[config.mk]
export PLATFORM = asap7
export DESIGN_NAME = uart_tx
export DESIGN_NICKNAME = d
export VERILOG_FILES = /design/src/rtl/uart_pkg.sv /design/src/rtl/uart_tx_fifo.sv /design/src/rtl/uart_tx.sv
export SDC_FILE = /design/constraint.sdc
export NUM_CORES = 1
export LEC_CHECK = 0
export BUFFER_PORTS_ARGS = -buffer_cell BUFx2_ASAP7_75t_R
export CORE_MARGIN = 1.2
export CORE_UTILIZATION = 50
export CORNER = TC
export CTS_BUF_LIST = BUFx8_ASAP7_75t_R
export CTS_CLUSTER_SIZE = 8
export DETAILED_ROUTE_END_ITERATION = 7
export PLACE_DENSITY = 0.75
export SLEW_MARGIN = 20
export SYNTH_ARGS = -nofsm -noshare
export SYNTH_HDL_FRONTEND = slang
export SYNTH_SLANG_ARGS = --single-unit
[constraint.sdc]
# times in ps, capacitances in fF
create_clock -name clk -period 660 [get_ports clk]
set_input_delay 33 -clock clk [delete_from_list [all_inputs] [get_ports clk]]
set_output_delay 33 -clock clk [all_outputs]
set_load 2 [all_outputs]
[src/rtl/uart_pkg.sv]
// Shared UART definitions: frame FSM states, default bit timing, data width and parity helper.
// The PARITY state exists only when UART_TX_PARITY_EN is defined.
package uart_pkg;

    localparam int CLKS_PER_BIT_DEFAULT = 5208;
    localparam int UART_DATA_BITS       = 8;

    typedef enum logic [2:0] {
        IDLE   = 3'd0,
        START  = 3'd1,
        DATA   = 3'd2,
`ifdef UART_TX_PARITY_EN
        PARITY = 3'd3,
`endif
        STOP   = 3'd4
    } uart_state_t;

    function automatic logic even_parity(input logic [UART_DATA_BITS-1:0] data);
        return ^data;
    endfunction

endpackage

[src/rtl/uart_tx_fifo.sv]
// Single-clock transmit FIFO with occupancy count; pushes while full and pops while empty
// are ignored. Read data is the current head entry (show-ahead).
module uart_tx_fifo
    import uart_pkg::*;
#(
    parameter int DEPTH = 8
) (
    input  logic                             clk,
    input  logic                             reset_n,
    input  logic                             push,
    input  logic                             pop,
    input  logic [UART_DATA_BITS-1:0]        wdata,
    output logic [UART_DATA_BITS-1:0]        rdata,
    output logic                             full,
    output logic                             empty,
    output logic [$clog2(DEPTH+1)-1:0]       count
);

    localparam int AW = $clog2(DEPTH);
    localparam int CW = $clog2(DEPTH + 1);

    logic [UART_DATA_BITS-1:0] mem_r [DEPTH];
    logic [AW-1:0]             wr_ptr_r;
    logic [AW-1:0]             rd_ptr_r;
    logic [CW-1:0]             count_r;
    logic                      push_s;
    logic                      pop_s;

    assign full   = (count_r == CW'(DEPTH));
    assign empty  = (count_r == CW'(0));
    assign count  = count_r;
    assign rdata  = mem_r[rd_ptr_r];
    assign push_s = push && !full;
    assign pop_s  = pop && !empty;

    // Storage array; contents are don't-care until written, so it carries no reset
    always_ff @(posedge clk) begin
        if (push_s) begin
            mem_r[wr_ptr_r] <= wdata;
        end
    end

    // Pointers wrap naturally because DEPTH is a power of two
    always_ff @(posedge clk) begin
        if (!reset_n) begin
            wr_ptr_r <= AW'(0);
            rd_ptr_r <= AW'(0);
            count_r  <= CW'(0);
        end else begin
            if (push_s) begin
                wr_ptr_r <= wr_ptr_r + AW'(1);
            end
            if (pop_s) begin
                rd_ptr_r <= rd_ptr_r + AW'(1);
            end
            case ({push_s, pop_s})
                2'b10:   count_r <= count_r + CW'(1);
                2'b01:   count_r <= count_r - CW'(1);
                default: count_r <= count_r;
            endcase
        end
    end

endmodule

[src/rtl/uart_tx.sv]
// UART transmitter: FIFO-buffered, LSB-first 8N1 frames; optional even parity bit
// when UART_TX_PARITY_EN is defined (frames become 8E1).
module uart_tx
    import uart_pkg::*;
#(
    parameter int CLKS_PER_BIT = CLKS_PER_BIT_DEFAULT,
    parameter int FIFO_DEPTH   = 8
) (
    input  logic                              clk,
    input  logic                              reset_n,
    input  logic [7:0]                        tx_data,
    input  logic                              tx_valid,
    output logic                              tx_ready,
    output logic                              tx,
    output logic                              busy,
    output logic [$clog2(FIFO_DEPTH+1)-1:0]   fifo_count
);

    localparam int             BW        = (CLKS_PER_BIT > 1) ? $clog2(CLKS_PER_BIT) : 1;
    localparam logic [BW-1:0]  BAUD_LAST = BW'(CLKS_PER_BIT - 1);
    localparam logic [2:0]     BIT_LAST  = 3'(UART_DATA_BITS - 1);

    uart_state_t               state_r, state_next_s;
    logic [BW-1:0]             baud_r, baud_next_s;
    logic [2:0]                bit_idx_r, bit_idx_next_s;
    logic [UART_DATA_BITS-1:0] shift_r, shift_next_s;
    logic                      tx_r, tx_s;
    logic                      bit_end_s;
    logic                      push_s, pop_s;
    logic                      fifo_full_s, fifo_empty_s;
    logic [UART_DATA_BITS-1:0] fifo_rdata_s;
`ifdef UART_TX_PARITY_EN
    logic                      parity_r, parity_next_s;
`endif

    assign tx_ready  = !fifo_full_s;
    assign push_s    = tx_valid && !fifo_full_s;
    assign bit_end_s = (baud_r == BAUD_LAST);
    assign tx        = tx_r;
    assign busy      = (state_r != IDLE) || (fifo_count != '0);

    uart_tx_fifo #(.DEPTH(FIFO_DEPTH)) u_fifo (
        .clk     (clk),
        .reset_n (reset_n),
        .push    (push_s),
        .pop     (pop_s),
        .wdata   (tx_data),
        .rdata   (fifo_rdata_s),
        .full    (fifo_full_s),
        .empty   (fifo_empty_s),
        .count   (fifo_count)
    );

    // Next-state and line-level decode; tx_s reflects the current state and is
    // registered below, so the line trails the state by exactly one cycle
    always_comb begin
        state_next_s   = state_r;
        baud_next_s    = baud_r + BW'(1);
        bit_idx_next_s = bit_idx_r;
        shift_next_s   = shift_r;
        pop_s          = 1'b0;
        tx_s           = 1'b1;
`ifdef UART_TX_PARITY_EN
        parity_next_s  = parity_r;
`endif
        case (state_r)
            IDLE: begin
                baud_next_s = BW'(0);
                if (!fifo_empty_s) begin
                    pop_s        = 1'b1;
                    shift_next_s = fifo_rdata_s;
`ifdef UART_TX_PARITY_EN
                    parity_next_s = even_parity(fifo_rdata_s);
`endif
                    state_next_s = START;
                end else begin
                    state_next_s = IDLE;
                end
            end
            START: begin
                tx_s = 1'b0;
                if (bit_end_s) begin
                    baud_next_s    = BW'(0);
                    bit_idx_next_s = 3'd0;
                    state_next_s   = DATA;
                end else begin
                    state_next_s = START;
                end
            end
            DATA: begin
                tx_s = shift_r[0];
                if (bit_end_s) begin
                    baud_next_s  = BW'(0);
                    shift_next_s = {1'b0, shift_r[UART_DATA_BITS-1:1]};
                    if (bit_idx_r == BIT_LAST) begin
`ifdef UART_TX_PARITY_EN
                        state_next_s = PARITY;
`else
                        state_next_s = STOP;
`endif
                    end else begin
                        bit_idx_next_s = bit_idx_r + 3'd1;
                    end
                end else begin
                    state_next_s = DATA;
                end
            end
`ifdef UART_TX_PARITY_EN
            PARITY: begin
                tx_s = parity_r;
                if (bit_end_s) begin
                    baud_next_s  = BW'(0);
                    state_next_s = STOP;
                end else begin
                    state_next_s = PARITY;
                end
            end
`endif
            STOP: begin
                tx_s = 1'b1;
                if (bit_end_s) begin
                    baud_next_s = BW'(0);
                    if (!fifo_empty_s) begin
                        pop_s        = 1'b1;
                        shift_next_s = fifo_rdata_s;
`ifdef UART_TX_PARITY_EN
                        parity_next_s = even_parity(fifo_rdata_s);
`endif
                        state_next_s = START;
                    end else begin
                        state_next_s = IDLE;
                    end
                end else begin
                    state_next_s = STOP;
                end
            end
            default: begin
                baud_next_s  = BW'(0);
                state_next_s = IDLE;
            end
        endcase
    end

    // Frame state, counters, shifter and the registered serial line
    always_ff @(posedge clk) begin
        if (!reset_n) begin
            state_r   <= IDLE;
            baud_r    <= BW'(0);
            bit_idx_r <= 3'd0;
            shift_r   <= {UART_DATA_BITS{1'b0}};
            tx_r      <= 1'b1;
`ifdef UART_TX_PARITY_EN
            parity_r  <= 1'b0;
`endif
        end else begin
            state_r   <= state_next_s;
            baud_r    <= baud_next_s;
            bit_idx_r <= bit_idx_next_s;
            shift_r   <= shift_next_s;
            tx_r      <= tx_s;
`ifdef UART_TX_PARITY_EN
            parity_r  <= parity_next_s;
`endif
        end
    end

endmodule

Word-level counts from Yosys, hierarchy flattened

Memories as Yosys holds them, arrays and structs flattened. A register that Yosys moved wholly into a read port is not among the register bits.
Cells that the tools add are included.

Reduce and logical (&&, ||, !) cells: 17
Shifts and indexed selects: 0
Multiply operators: 0
Bitwise operators: 2
$lt $le $gt $ge: 0
Add/sub/neg operators: 6
Equality and inequality tests: 13
Muxes and demuxes: 23
Div/mod/pow operators: 0

Operators by type and width:

| operator                                          | number |
|---|---|
| 2-to-1 mux 3 bit                                  | 8 |
| 2-to-1 mux 8 bit                                  | 3 |
| case mux 8 bit (3 select lines)                   | 1 |
| adder 13 x 1 -> 13 bit (second input constant)    | 1 |
| == test 13 bit (second input constant)            | 1 |
| case mux 3 bit (4 select lines)                   | 1 |
| adder 3 x 1 -> 3 bit (second input constant)      | 3 |
| inequality test 2 bit (second input constant)     | 4 |
| case mux 4 bit (2 select lines)                   | 1 |
| == test 3 bit (second input constant)             | 2 |
| case mux 3 bit (2 select lines)                   | 1 |
| nonzero test 3 bit                                | 2 |
| OR reduction 3 bit                                | 2 |
| 2-to-1 mux 1 bit                                  | 5 |
| adder 4 x 1 -> 4 bit (second input constant)      | 1 |
| == test 4 bit (second input constant)             | 1 |
| logical NOT 4 bit                                 | 1 |
| case mux 1 bit (2 select lines)                   | 2 |
| AND reduction 4 bit                               | 1 |
| nonzero test 2 bit                                | 2 |
| nonzero test 4 bit                                | 1 |
| subtractor 4 x 1 -> 4 bit (second input constant) | 1 |
| == test 3 x 1 -> 1 bit (second input constant)    | 1 |
| == test 3 x 2 -> 1 bit (second input constant)    | 1 |
| 10 further kinds                                  | 14 |

Bits in writable memories: 64
Bits in read-only memories: 0
Latch bits: 0
Logic and storage cells: 70
Memories: 1
Output and inout bits: 7
Bits in registers: 38
Input port bits: 11

Memories:

| memory       | words | width | rd ports | clocked after Yosys merged registers in | write ports | RTL line           | source |
|---|---|---|---|---|---|---|---|
| u_fifo.mem_r | 8     | 8     | 1        | 1                                       | 1           | uart_tx_fifo.sv:22 | `logic [UART_DATA_BITS-1:0] mem_r [DEPTH];` |

Depth between registers and ports, before layout

Gate-level depths: netlist of the first run.

Depth in word-level cells: 7
Mapped depth: 10
Depth with buffers taken out: 10

Cells and area by module

From an unflattened synthesis of the first run, not the netlist that was laid out.

Cells, all modules: 589
Area total of the unflattened synthesis: 77.055 um^2

By module, submodules not included:

| module       | area an instance (um^2) | instances | cells an instance | seq. area each (um^2) |
|---|---|---|---|---|
| uart_tx_fifo | 55.637                  | 1         | 415               | 22.453 |
| uart_tx      | 21.418                  | 1         | 174               | 8.165 |

Worst setup path after synthesis of the first run

Ideal clock, no wire load.

Path type: reg-to-reg
Start: register baud_r[0]
End: register u_fifo.count_r[2], in the netlist u_fifo.count[2]
Arrival time: 361.4 ps
Library setup time: 17.3 ps
Slack: 281.3 ps
Stages on the path, launching flop included: 11
Period minus slack after synthesis: 378.7 ps
Path buffers: 0
Data required time: 642.7 ps
Path through: DFFHQNx1 -> OR3x1 -> OR5x2 -> OAI21x1 -> AND2x2 -> FAx1 -> INVx1 -> AND3x1 -> AO211x2 -> XNOR2x2 -> AND2x2

Word-level cells in the longest chain between the ends: 6

RTL lines:

| element                                                                      | RTL line           | source |
|---|---|---|
| start: declaration                                                           | uart_tx.sv:24      | `logic [BW-1:0] baud_r, baud_next_s;` |
| start signal: assignment                                                     | uart_tx.sv:157     | `baud_r <= baud_next_s;` |
| == test 13 bit *                                                             | uart_tx.sv:38      | `assign bit_end_s = (baud_r == BAUD_LAST);` |
| 2-to-1 mux 1 bit *                                                           | uart_tx.sv:121     | `if (bit_end_s) begin` |
| case mux 1 bit (2 select lines) *                                            | uart_tx.sv:66      | `case (state_r)` |
| logical AND 1 bit *                                                          | uart_tx_fifo.sv:34 | `assign pop_s = pop && !empty;` |
| == test 2 x 1 -> 1 bit / == test 2 bit (equally long branches)               | uart_tx_fifo.sv:56 | `case ({push_s, pop_s})` |
| case mux 4 bit (2 select lines) / nonzero test 2 bit (equally long branches) | -                  |  |
| end signal: assignment                                                       | uart_tx_fifo.sv:57 | `2'b10: count_r <= count_r + CW'(1);` |
| end signal: assignment                                                       | uart_tx_fifo.sv:58 | `2'b01: count_r <= count_r - CW'(1);` |
| end signal: assignment                                                       | uart_tx_fifo.sv:59 | `default: count_r <= count_r;` |
| end: declaration                                                             | uart_tx_fifo.sv:25 | `logic [CW-1:0] count_r;` |

Mark *: on every way between the ends. The rest lies on a longest branch, timed or not.
A chain may end at the register's enable or synchronous reset.

Worst setup path after layout of the first run

Ends and elaborated chain as after synthesis.

==> out/results.ini, run 1 <==
[sta]
rsz0062_at_grt = no
finalSetupViolations = 0
hold_viol_final = 0
slew_headroom_pct = 40.2
tightest_slew_ps = 191
finClkSkew_ps = 3.54
drv_slew = 0
fmax_ghz = 2.51
post-route-period-util_pct = 60.3
tns_ps = 0
period_needed_ps = 398

[clocking]
clkSinkCount = 105
htree_levels = 3
path_clk_slew_ps = 21
cts_resized = 0
ctsHoldBuffers = 0
cts_root_buffer = BUFx8
cts_tree = built
insertion_delay_ps = 57
cts_setup_buffers = 0
cts_made_buffers = 9
clk_path_buf_depth = 2

[placed_design]
dp_hpwl_um = 761
gp_congestion = 0.531
placedInstanceArea_um2 = 72.9
io_buffer_count = 17

[grt]
grt_pass1_vias = 4134
overflow = 0
grt_use_total_pct = 7.02
grt_pass1_wl_mm = 1.91
grt_max_degree = 60

[route]
viasPerCell = 7.01
dr.pass1.iters = 4
ant_nets = 0
num_vias = 4580
drt-wirelength-per-cell_um = 1.81
routed_wl_mm = 1.18
drtIter0Drc = 103
drc = 0

[power_and_ir_drop]
sequentialPowerShare_pct = 46.0
peakVddDrop_mv = 2.51
p_sw_share_pct = 32.2
pwr-share-comb_pct = 37.0
p_leak_nw = 64.7
intPower_uw = 507
power_density_nw_per_um2 = 9800
power_frac_clock_pct = 17.0
power.switching_uw = 241

[synthesis]
synthArstFlopShare_pct = 0
synthTopCellsByCount = DFFHQNx1 (105), AO21x1 (64), INVx1 (64)
ys_ff_latch = 105
synth_top_area_cell = DFFHQNx1
avgSynthCellArea_um2 = 0.126
synth_ff_type = DFFHQNx1
synthCells = 569
synth_area_um2 = 72.0
syn-num-nets = 581
synth_warnings = 1
ys_types = 33
yosysMostFrequentCell = DFFHQNx1
yosysTopAreaCellShare_pct = 42.6
synth.top_cells.by_area = DFFHQNx1 (43%), AO21x1 (7.8%), NAND2x1 (7.7%), NOR2x1 (6.3%), OA211x2 (5.5%)
ys_seq_area_share_pct = 42.6

[final_layout]
drive_gt1_share_pct = 23.1
final_area_um2 = 76.3
fillers = 698
layout-area-overhead-vs-synth_pct = 6.08
regArea_um2 = 30.6
layout.nets = 574
multi_input_area_um2 = 35.7
n_antenna_cell = 0

[worst_setup_path]
ff2ff_path_depth = 10
cp.required_ps = 714
cp_top_family = simple AND/OR/NAND/NOR gates
cp.depth = 10
criticalPathCategory = flop to flop
cp_max_fo = 6
setup.worst_path.end_class = flop
slowest_delay_ps = 70
critPathBufInv = 1
path_cells = OR3x1 > OR5x2 > OAI21x1 > AND2x2 > FAx1 > INVx1 > AND3x1 > AO211x2 > XNOR2x2 > AND2x2
critPathSlowestCell = OR5x2
startpoint_type = flop
arrival_ps = 452
crit_top_cell = AND2x2

[die]
ios = 18
start_util_pct = 51.9
dieWidth_um = 14.4
fp-row-count = 43
die_area_um2 = 207
die_h_um = 14.4
core_area_um2 = 139

[worst_hold_path]
hold-path-cell-count = 2
hold_path_class = input pin to flop

[outcome]
outcome = finished clean

[job]
maxCapViolCount = 0

[power groups by stage]
stage          combinational [mW]  sequential, mW  clock, mW
5_1_grt                     0.292           0.348      0.134
6_report                    0.277           0.344      0.127
3_5_place_dp                0.262           0.360          0
4_1_cts                     0.264           0.352      0.129
2_1_floorplan               0.259           0.339          0
3_3_place_gp                0.259           0.359          0
[cell type report]
class,count,area share [%]
Sequential cell,105,40.1
Multi-Input combinational cell,362,46.8
Timing Repair Buffer,19,2.39
Clock inverter,6,1.38
Inverter,65,3.74
Clock buffer,10,2.29
Tap cell,86,3.29
[metrics by stage]
stage | hold WS [ps] | util, % | power (mW) | setup WS [ps] | cells
3_3_place_gp | 65.5 | 52.6 | 0.618 | 271 | 635
2_1_floorplan | 41.2 | - | 0.599 | 281 | 569
6_report | 7.01 | 55.1 | 0.748 | 262 | 653
4_1_cts | 5.65 | 54.7 | 0.745 | 264 | 651
5_1_grt | 5.13 | 55.1 | 0.773 | 253 | 653
3_5_place_dp | 65.4 | 52.6 | 0.622 | 264 | 635
[cell usage in the layout, fill, tap and decap left out, drive strengths merged, types with 21 or more instances in the layout]
master | synthesis | routed
OR3 | 21 | 21
NOR2 | 53 | 53
DFFHQN | 105 | 105
OA211 | 34 | 34
OA21 | 22 | 22
AND3 | 24 | 24
AO21 | 64 | 64
AND2 | 22 | 22
BUF | 37 | 29
NAND2 | 63 | 63
INV | 65 | 69
[logic make-up after synthesis]
logic type	count (synthesis)	share of synthesized area (%)
and+or+nand+nor	203	25.3
AOI/OAI and AO/OA	149	22.0
DFF	105	42.6
buffers and inverters	102	7.82
xor gates and xnor gates	9	2.03
adders and majority gates	1	0.284
[routing by layer]
layer / wire, µm / global-route usage, %
M6: 0 / 0
M7: 0 / 0
M2: 474 / 15.1
M3: 603 / 14.9
M5: 15 / 1.40
M4: 90 / 2.64
[flip-flops by register name (all words and copies together), names as in the netlist, named ones only]
signal,flops
u_fifo.mem_r,64
baud_r,13
shift_r,8
u_fifo.count,4
bit_idx_r,3
state_r,3
u_fifo.rd_ptr_r,3
u_fifo.wr_ptr_r,3
tx,1
[path summary, 6_finish.rpt]
check	from	endpoint	slack, ps
worst min-delay path	tx_data[6]	u_fifo.mem_r[3][6]	7
worst max-delay path	baud_r[0]	u_fifo.count[2]	262
worst min register to register	shift_r[0]	tx	65
worst max register to register	baud_r[0]	u_fifo.count[2]	262
Note: power is estimated with default switching activity, not from simulation.
==> inputs of run 2 (changes only) <==
ABC_AREA = 1   (was unset)
PLACE_DENSITY = 0.77   (was 0.75)
clock period = 355 ps   (was 660 ps; I/O delays follow)
==> run 2 against run 1 <==
Net effect:
- first-iteration DRC count grew 47%
- sequential power grew 76%
- global-route usage grew 0.37 points
- fmax grew 18%
- hold slack gained 2.3 ps
- critical endpoint unchanged
- synthesized cell count grew 2.8%
- count of clock-buffer cells in the layout is the same
==> out/results.ini, run 2 <==
[sta]
slew_headroom_pct = 43.7
period_needed_ps = 338
hold_viol_final = 0
finClkSkew_ps = 4.81
post-route-period-util_pct = 95.1
drv_slew = 0
fmax_ghz = 2.96
rsz0062_at_grt = no
tns_ps = 0
finalSetupViolations = 0
hold_ws_ps = 9.28
tightest_slew_ps = 180

[synthesis]
synthTopCellsByCount = AO21x1 (113), DFFHQNx1 (105), NOR2x1 (81)
synth_ff_type = DFFHQNx1
synth_warnings = 1
syn-num-nets = 597
yosysMostFrequentCell = AO21x1
yosysTopAreaCellShare_pct = 39.7
synthCells = 585
synthArstFlopShare_pct = 0
ys_ff_latch = 105
synth_area_um2 = 77.1
synth_top_area_cell = DFFHQNx1
ys_seq_area_share_pct = 39.7
ys_types = 36
avgSynthCellArea_um2 = 0.132
synth.top_cells.by_area = DFFHQNx1 (40%), AO21x1 (13%), NOR2x1 (9.2%), AOI21x1 (5.6%), OAI21x1 (4.2%)

[power_and_ir_drop]
power_density_nw_per_um2 = 17100
pwr-share-comb_pct = 39.8
peakVddDrop_mv = 4.16
p_sw_share_pct = 35.3
sequentialPowerShare_pct = 43.7
intPower_uw = 899
p_leak_nw = 68.6
power_frac_clock_pct = 16.5
power.switching_uw = 491

[worst_setup_path]
r2r_slack_ps = 17
arrival_ps = 385
critPathBufInv = 3
critPathSlowestCell = DFFHQNx1
cp_max_fo = 4
r2r_end = u_fifo.count[2]
timing.rr.start = u_fifo.count[2]
slowest_delay_ps = 65
cp_top_family = simple AND/OR/NAND/NOR gates
cp.required_ps = 402
path_cells = AND3x2 > AO21x1 > INVx1 > NAND3x1 > INVx1 > FAx1 > XOR2x2 > INVx1 > NAND2x1 > OA21x2 > NOR2x1
criticalPathCategory = flop to flop
ff2ff_path_depth = 11
startpoint_type = flop
crit_top_cell = INVx1
setup.worst_path.end_class = flop

[final_layout]
layout-area-overhead-vs-synth_pct = 5.33
finalNonFillerCells = 702
layout.nets = 619
largest_reg_flops = 64
regArea_um2 = 30.6
largest-register = u_fifo.mem_r
multi_input_area_um2 = 39.9
reg.largest.list = u_fifo.mem_r x64, baud_r x13, shift_r x8
n_antenna_cell = 0
drive_gt1_share_pct = 21.7
postLayoutCoreUtil_pct = 54.0
fillers = 730
mostFrequentLayoutCells = AO21x1 (113), DFFHQNx1 (105), NOR2x1 (81)
final_common_cell = AO21x1

[grt]
grt_pass1_vias = 4643
overflow = 0
grt_pass1_wl_mm = 2.09
grt_max_degree = 33
grt_use_total_pct = 7.38

[clocking]
clk_path_buf_depth = 2
cts_root_buffer = BUFx8
path_clk_slew_ps = 21
cts_tree = built
clkSinkCount = 105
cts_setup_buffers = 0
insertion_delay_ps = 57
cts_made_buffers = 9
htree_levels = 3

[outcome]
outcome = finished clean

[worst_hold_path]
hold_path_startpoint = tx_data[2]
hold_path_class = input pin to flop
hold-path-cell-count = 3
min_to = u_fifo.mem_r[3][2]

[die]
ios = 18
die_area_um2 = 219
dieWidth_um = 14.8
die_h_um = 14.8
fp-row-count = 45
start_util_pct = 51.3
core_area_um2 = 150

[route]
dr.pass1.iters = 4
drtIter0Drc = 151
routed_wl_mm = 1.23
num_vias = 4789
drc = 0
viasPerCell = 6.82
drt-wirelength-per-cell_um = 1.75
ant_nets = 0

[placed_design]
io_buffer_count = 17
gp_congestion = 0.531
dp_hpwl_um = 850
dp.cells = 677

[job]
maxCapViolCount = 0

-- run 2: cell types whose count changed after synthesis, sizes merged, moves of 8 or more --
| cell | before | now |
|---|---|---|
| AND2 | 22 | 12 |
| AO21 | 64 | 128 |
| AO32 | 8 | 0 |
| AOI21 | 4 | 37 |
| INV | 65 | 50 |
| NAND2 | 63 | 31 |
| NOR2 | 53 | 98 |
| OA21 | 22 | 10 |
| OA211 | 34 | 1 |
| OAI21 | 6 | 28 |
| OR3 | 21 | 5 |
-- run 2: logic make-up (layout without fill, tap and decap cells) --
family                     Yosys count  after routing  share of synthesized area [%]
DFF                                105            105                           39.7
adders and majority gates            1              1                          0.265
and+or+nand+nor                    187            187                           24.2
buffers and inverters               82            109                           8.49
xor gates and xnor gates             3              3                          0.624
AOI/OAI and AO/OA                  207            207                           26.7
-- run 2: routing by layer --
metal	up-vias	wire, µm	global-route usage (%)
M7	-	0	0
M6	0	0	0
M5	0	29	2.25
M4	25	109	2.14
M3	198	604	14.6
M2	2591	489	16.9
M1	1975	-	-
-- run 2: final cells by class --
cell class / count / area share, %
Clock inverter: 6 / 0.629
Sequential cell: 105 / 37.7
Inverter: 50 / 2.87
Clock buffer: 10 / 2.16
Timing Repair Buffer: 43 / 4.24
Tap cell: 90 / 3.23
Multi-Input combinational cell: 398 / 49.2
-- run 2: how the worst max path moves through the flow --
stage	slack, ps	depth (start not counted)	end	startpoint
floorplan	28	12	u_fifo.count[2]	baud_r[5]
global placement	23	11	u_fifo.count[2]	u_fifo.count[2]
detailed placement	14	11	u_fifo.count[2]	u_fifo.count[2]
CTS	18	11	u_fifo.count[2]	u_fifo.count[2]
global route	5	11	u_fifo.count[2]	u_fifo.count[2]
finish	17	11	u_fifo.count[2]	u_fifo.count[2]
-- run 2: power groups by stage --
| stage | registers [mW] | logic (mW) | clock network (mW) |
|---|---|---|---|
| 2_1_floorplan | 0.615 | 0.511 | 0 |
| 3_3_place_gp | 0.620 | 0.543 | 0 |
| 3_5_place_dp | 0.623 | 0.552 | 0 |
| 4_1_cts | 0.608 | 0.555 | 0.232 |
| 5_1_grt | 0.614 | 0.581 | 0.243 |
| 6_report | 0.607 | 0.554 | 0.229 |
-- run 2: what timing repair did --
item / 4_1_cts / 5_1_grt
gates resized for setup: 0 / 0
hold buffers: 9 / 0
endpoints found under the hold margin: 69 / 0
-- run 2: worst reg2reg max path: cells and delay by family (launching register included) --
kind	cells	stage delay, ps
flops	1	65
buf+inv	3	61
compound gates	2	51
xor+xnor	1	32
simple gates	4	92
fa+ha+maj	1	28
-- run 2: metrics by stage --
stage               total power [mW]  cell area [µm²]  setup WS, ps
global route                    1.44             81.2          5.26
CTS                             1.39             81.2          17.6
finish                          1.39             81.2          17.3
global placement                1.16             78.3          22.6
detailed placement              1.17             78.3          13.7
floorplan                       1.13             77.1          27.8
==> inputs of run 3 (changes only) <==
PLACE_DENSITY = 0.75   (was 0.77)
clock period = 393 ps   (was 355 ps; I/O delays follow)
==> run 3 against run 2 <==
Net effect:
- clock skew fell by 0.15 ps
- global-route usage rose by 0.070 points
- count of clock-buffer cells in the layout unchanged
- design area is 0.86% lower
- non-clock buffer count decreased by 7
- sequential share of layout area rose by 0.33 points
- die area unchanged
==> out/results.ini, run 3 (synthesized netlist as in run 2, its figures left out) <==
[final_layout]
layout-area-overhead-vs-synth_pct = 4.43
largest_reg_flops = 64
largest-register = u_fifo.mem_r
postLayoutCoreUtil_pct = 53.6
drive_gt1_share_pct = 20.9
mostFrequentLayoutCells = AO21x1 (113), DFFHQNx1 (105), NOR2x1 (81)
final_common_cell = AO21x1
n_antenna_cell = 0
reg.largest.list = u_fifo.mem_r x64, baud_r x13, shift_r x8
layout.nets = 612
fillers = 767

[clocking]
ctsHoldBuffers = 9
cts_made_buffers = 9
cts_resized = 0
cts_tree = built
htree_levels = 3
cts_root_buffer = BUFx8
path_clk_slew_ps = 20
clk_path_buf_depth = 2
cts_setup_buffers = 0
clkSinkCount = 105
insertion_delay_ps = 57

[sta]
tightest_slew_ps = 174
finClkSkew_ps = 4.66
fin_ws_ps = 49.9
rsz0062_at_grt = no
hold_ws_ps = 13.2
fmax_ghz = 2.91
tns_ps = 0
post-route-period-util_pct = 87.3
slew_headroom_pct = 45.7
period_needed_ps = 343
hold_viol_final = 0
drv_slew = 0
finalSetupViolations = 0

[die]
core_area_um2 = 150
start_util_pct = 51.3
die_area_um2 = 219
die_h_um = 14.8
dieWidth_um = 14.8
fp-row-count = 45
ios = 18

[worst_setup_path]
critPathSlowestCell = DFFHQNx1
startpoint_type = flop
timing.rr.start = baud_r[5]
setup.worst_path.end_class = flop
path_cells = NAND2x2 > NOR2x2 > NAND2x2 > OAI21x1 > NAND3x1 > INVx1 > FAx1 > XOR2x2 > INVx1 > NAND2x1 > OA21x2 > NOR2x1
criticalPathCategory = flop to flop
arrival_ps = 387
cp.required_ps = 437
slowest_delay_ps = 76
crit_start = baud_r[5]
cp_max_fo = 5

[route]
drc = 0
drt-wirelength-per-cell_um = 1.81
drtIter0Drc = 152
ant_nets = 0
num_vias = 4882
routed_wl_mm = 1.25
viasPerCell = 7.03
dr.pass1.iters = 4

[worst_hold_path]
hold_path_class = input pin to flop
hold_path_startpoint = tx_data[1]

[grt]
grt_use_total_pct = 7.45
overflow = 0
grt_pass1_vias = 4661
grt_pass1_wl_mm = 2.12
grt_max_degree = 33

[placed_design]
dp_hpwl_um = 851
io_buffer_count = 17
gp_congestion = 0.534
post-place-ws_ps = 47.1

[power_and_ir_drop]
power_density_nw_per_um2 = 15600
p_leak_nw = 67.0
peakVddDrop_mv = 3.85

[job]
maxCapViolCount = 0

[outcome]
outcome = finished clean

## run 3: cell count changes in the layout (fill, tap and decap cells not counted), sizes merged
cell | previous run | this run
INV | 56 | 55
BUF | 53 | 46
## run 3: routing by layer
layer  GRT usage (%)  vias up  share of wire, %  wire length (µm)
M1                 -     1962                 -                 -
M2              17.8     2712                43               541
M3              14.6      182                49               609
M4              1.63       26               6.0                75
M5              2.08        0               2.2                27
M6                 0        0                 0                 0
M7                 0        -                 0                 0
## run 3: area by class of cell
class | count | area [µm²] | area share [%]
flip-flops and latches | 105 | 30.6 | 38.0
multi-input cells | 398 | 39.9 | 49.6
clock buffers | 10 | 1.75 | 2.17
inverters | 50 | 2.33 | 2.90
well taps | 90 | 2.62 | 3.26
clock inverters | 5 | 0.481 | 0.598
repair buffers | 36 | 2.77 | 3.44
## run 3: path summary, 6_finish.rpt
check | to | slack (ps) | depth (start not counted)
min | u_fifo.mem_r[7][1] | 13 | 3
min reg2reg | shift_r[4] | 63 | 3
max | u_fifo.count[2] | 50 | 12
max reg2reg | u_fifo.count[2] | 50 | 12
## run 3: critical path: cells and delay by family, from the launching register on
kind                       cells  cell delay, ps
AOI/OAI and AO/OA              2              46
xor gates and xnor gates       1              32
adders and majority gates      1              27
buffers and inverters          2              35
DFF                            1              76
and+or+nand+nor                6             112
## run 3: power breakdown
part           leakage, nW  internal, mW  total, mW  switching [mW]
Combinational         40.6         0.239      0.500           0.261
Sequential            23.5         0.478      0.548          0.0704
Clock                 2.98        0.0939      0.205           0.111
Total                 67.0         0.811       1.25           0.443
## run 3: stage by stage
step	total power, mW	cells	area (µm²)
final	1.25	694	80.5
after global routing	1.30	694	80.5
after CTS	1.26	694	80.5
after detailed placement	1.06	670	77.6
after global placement	1.05	670	77.6
after floorplan	1.02	585	77.1
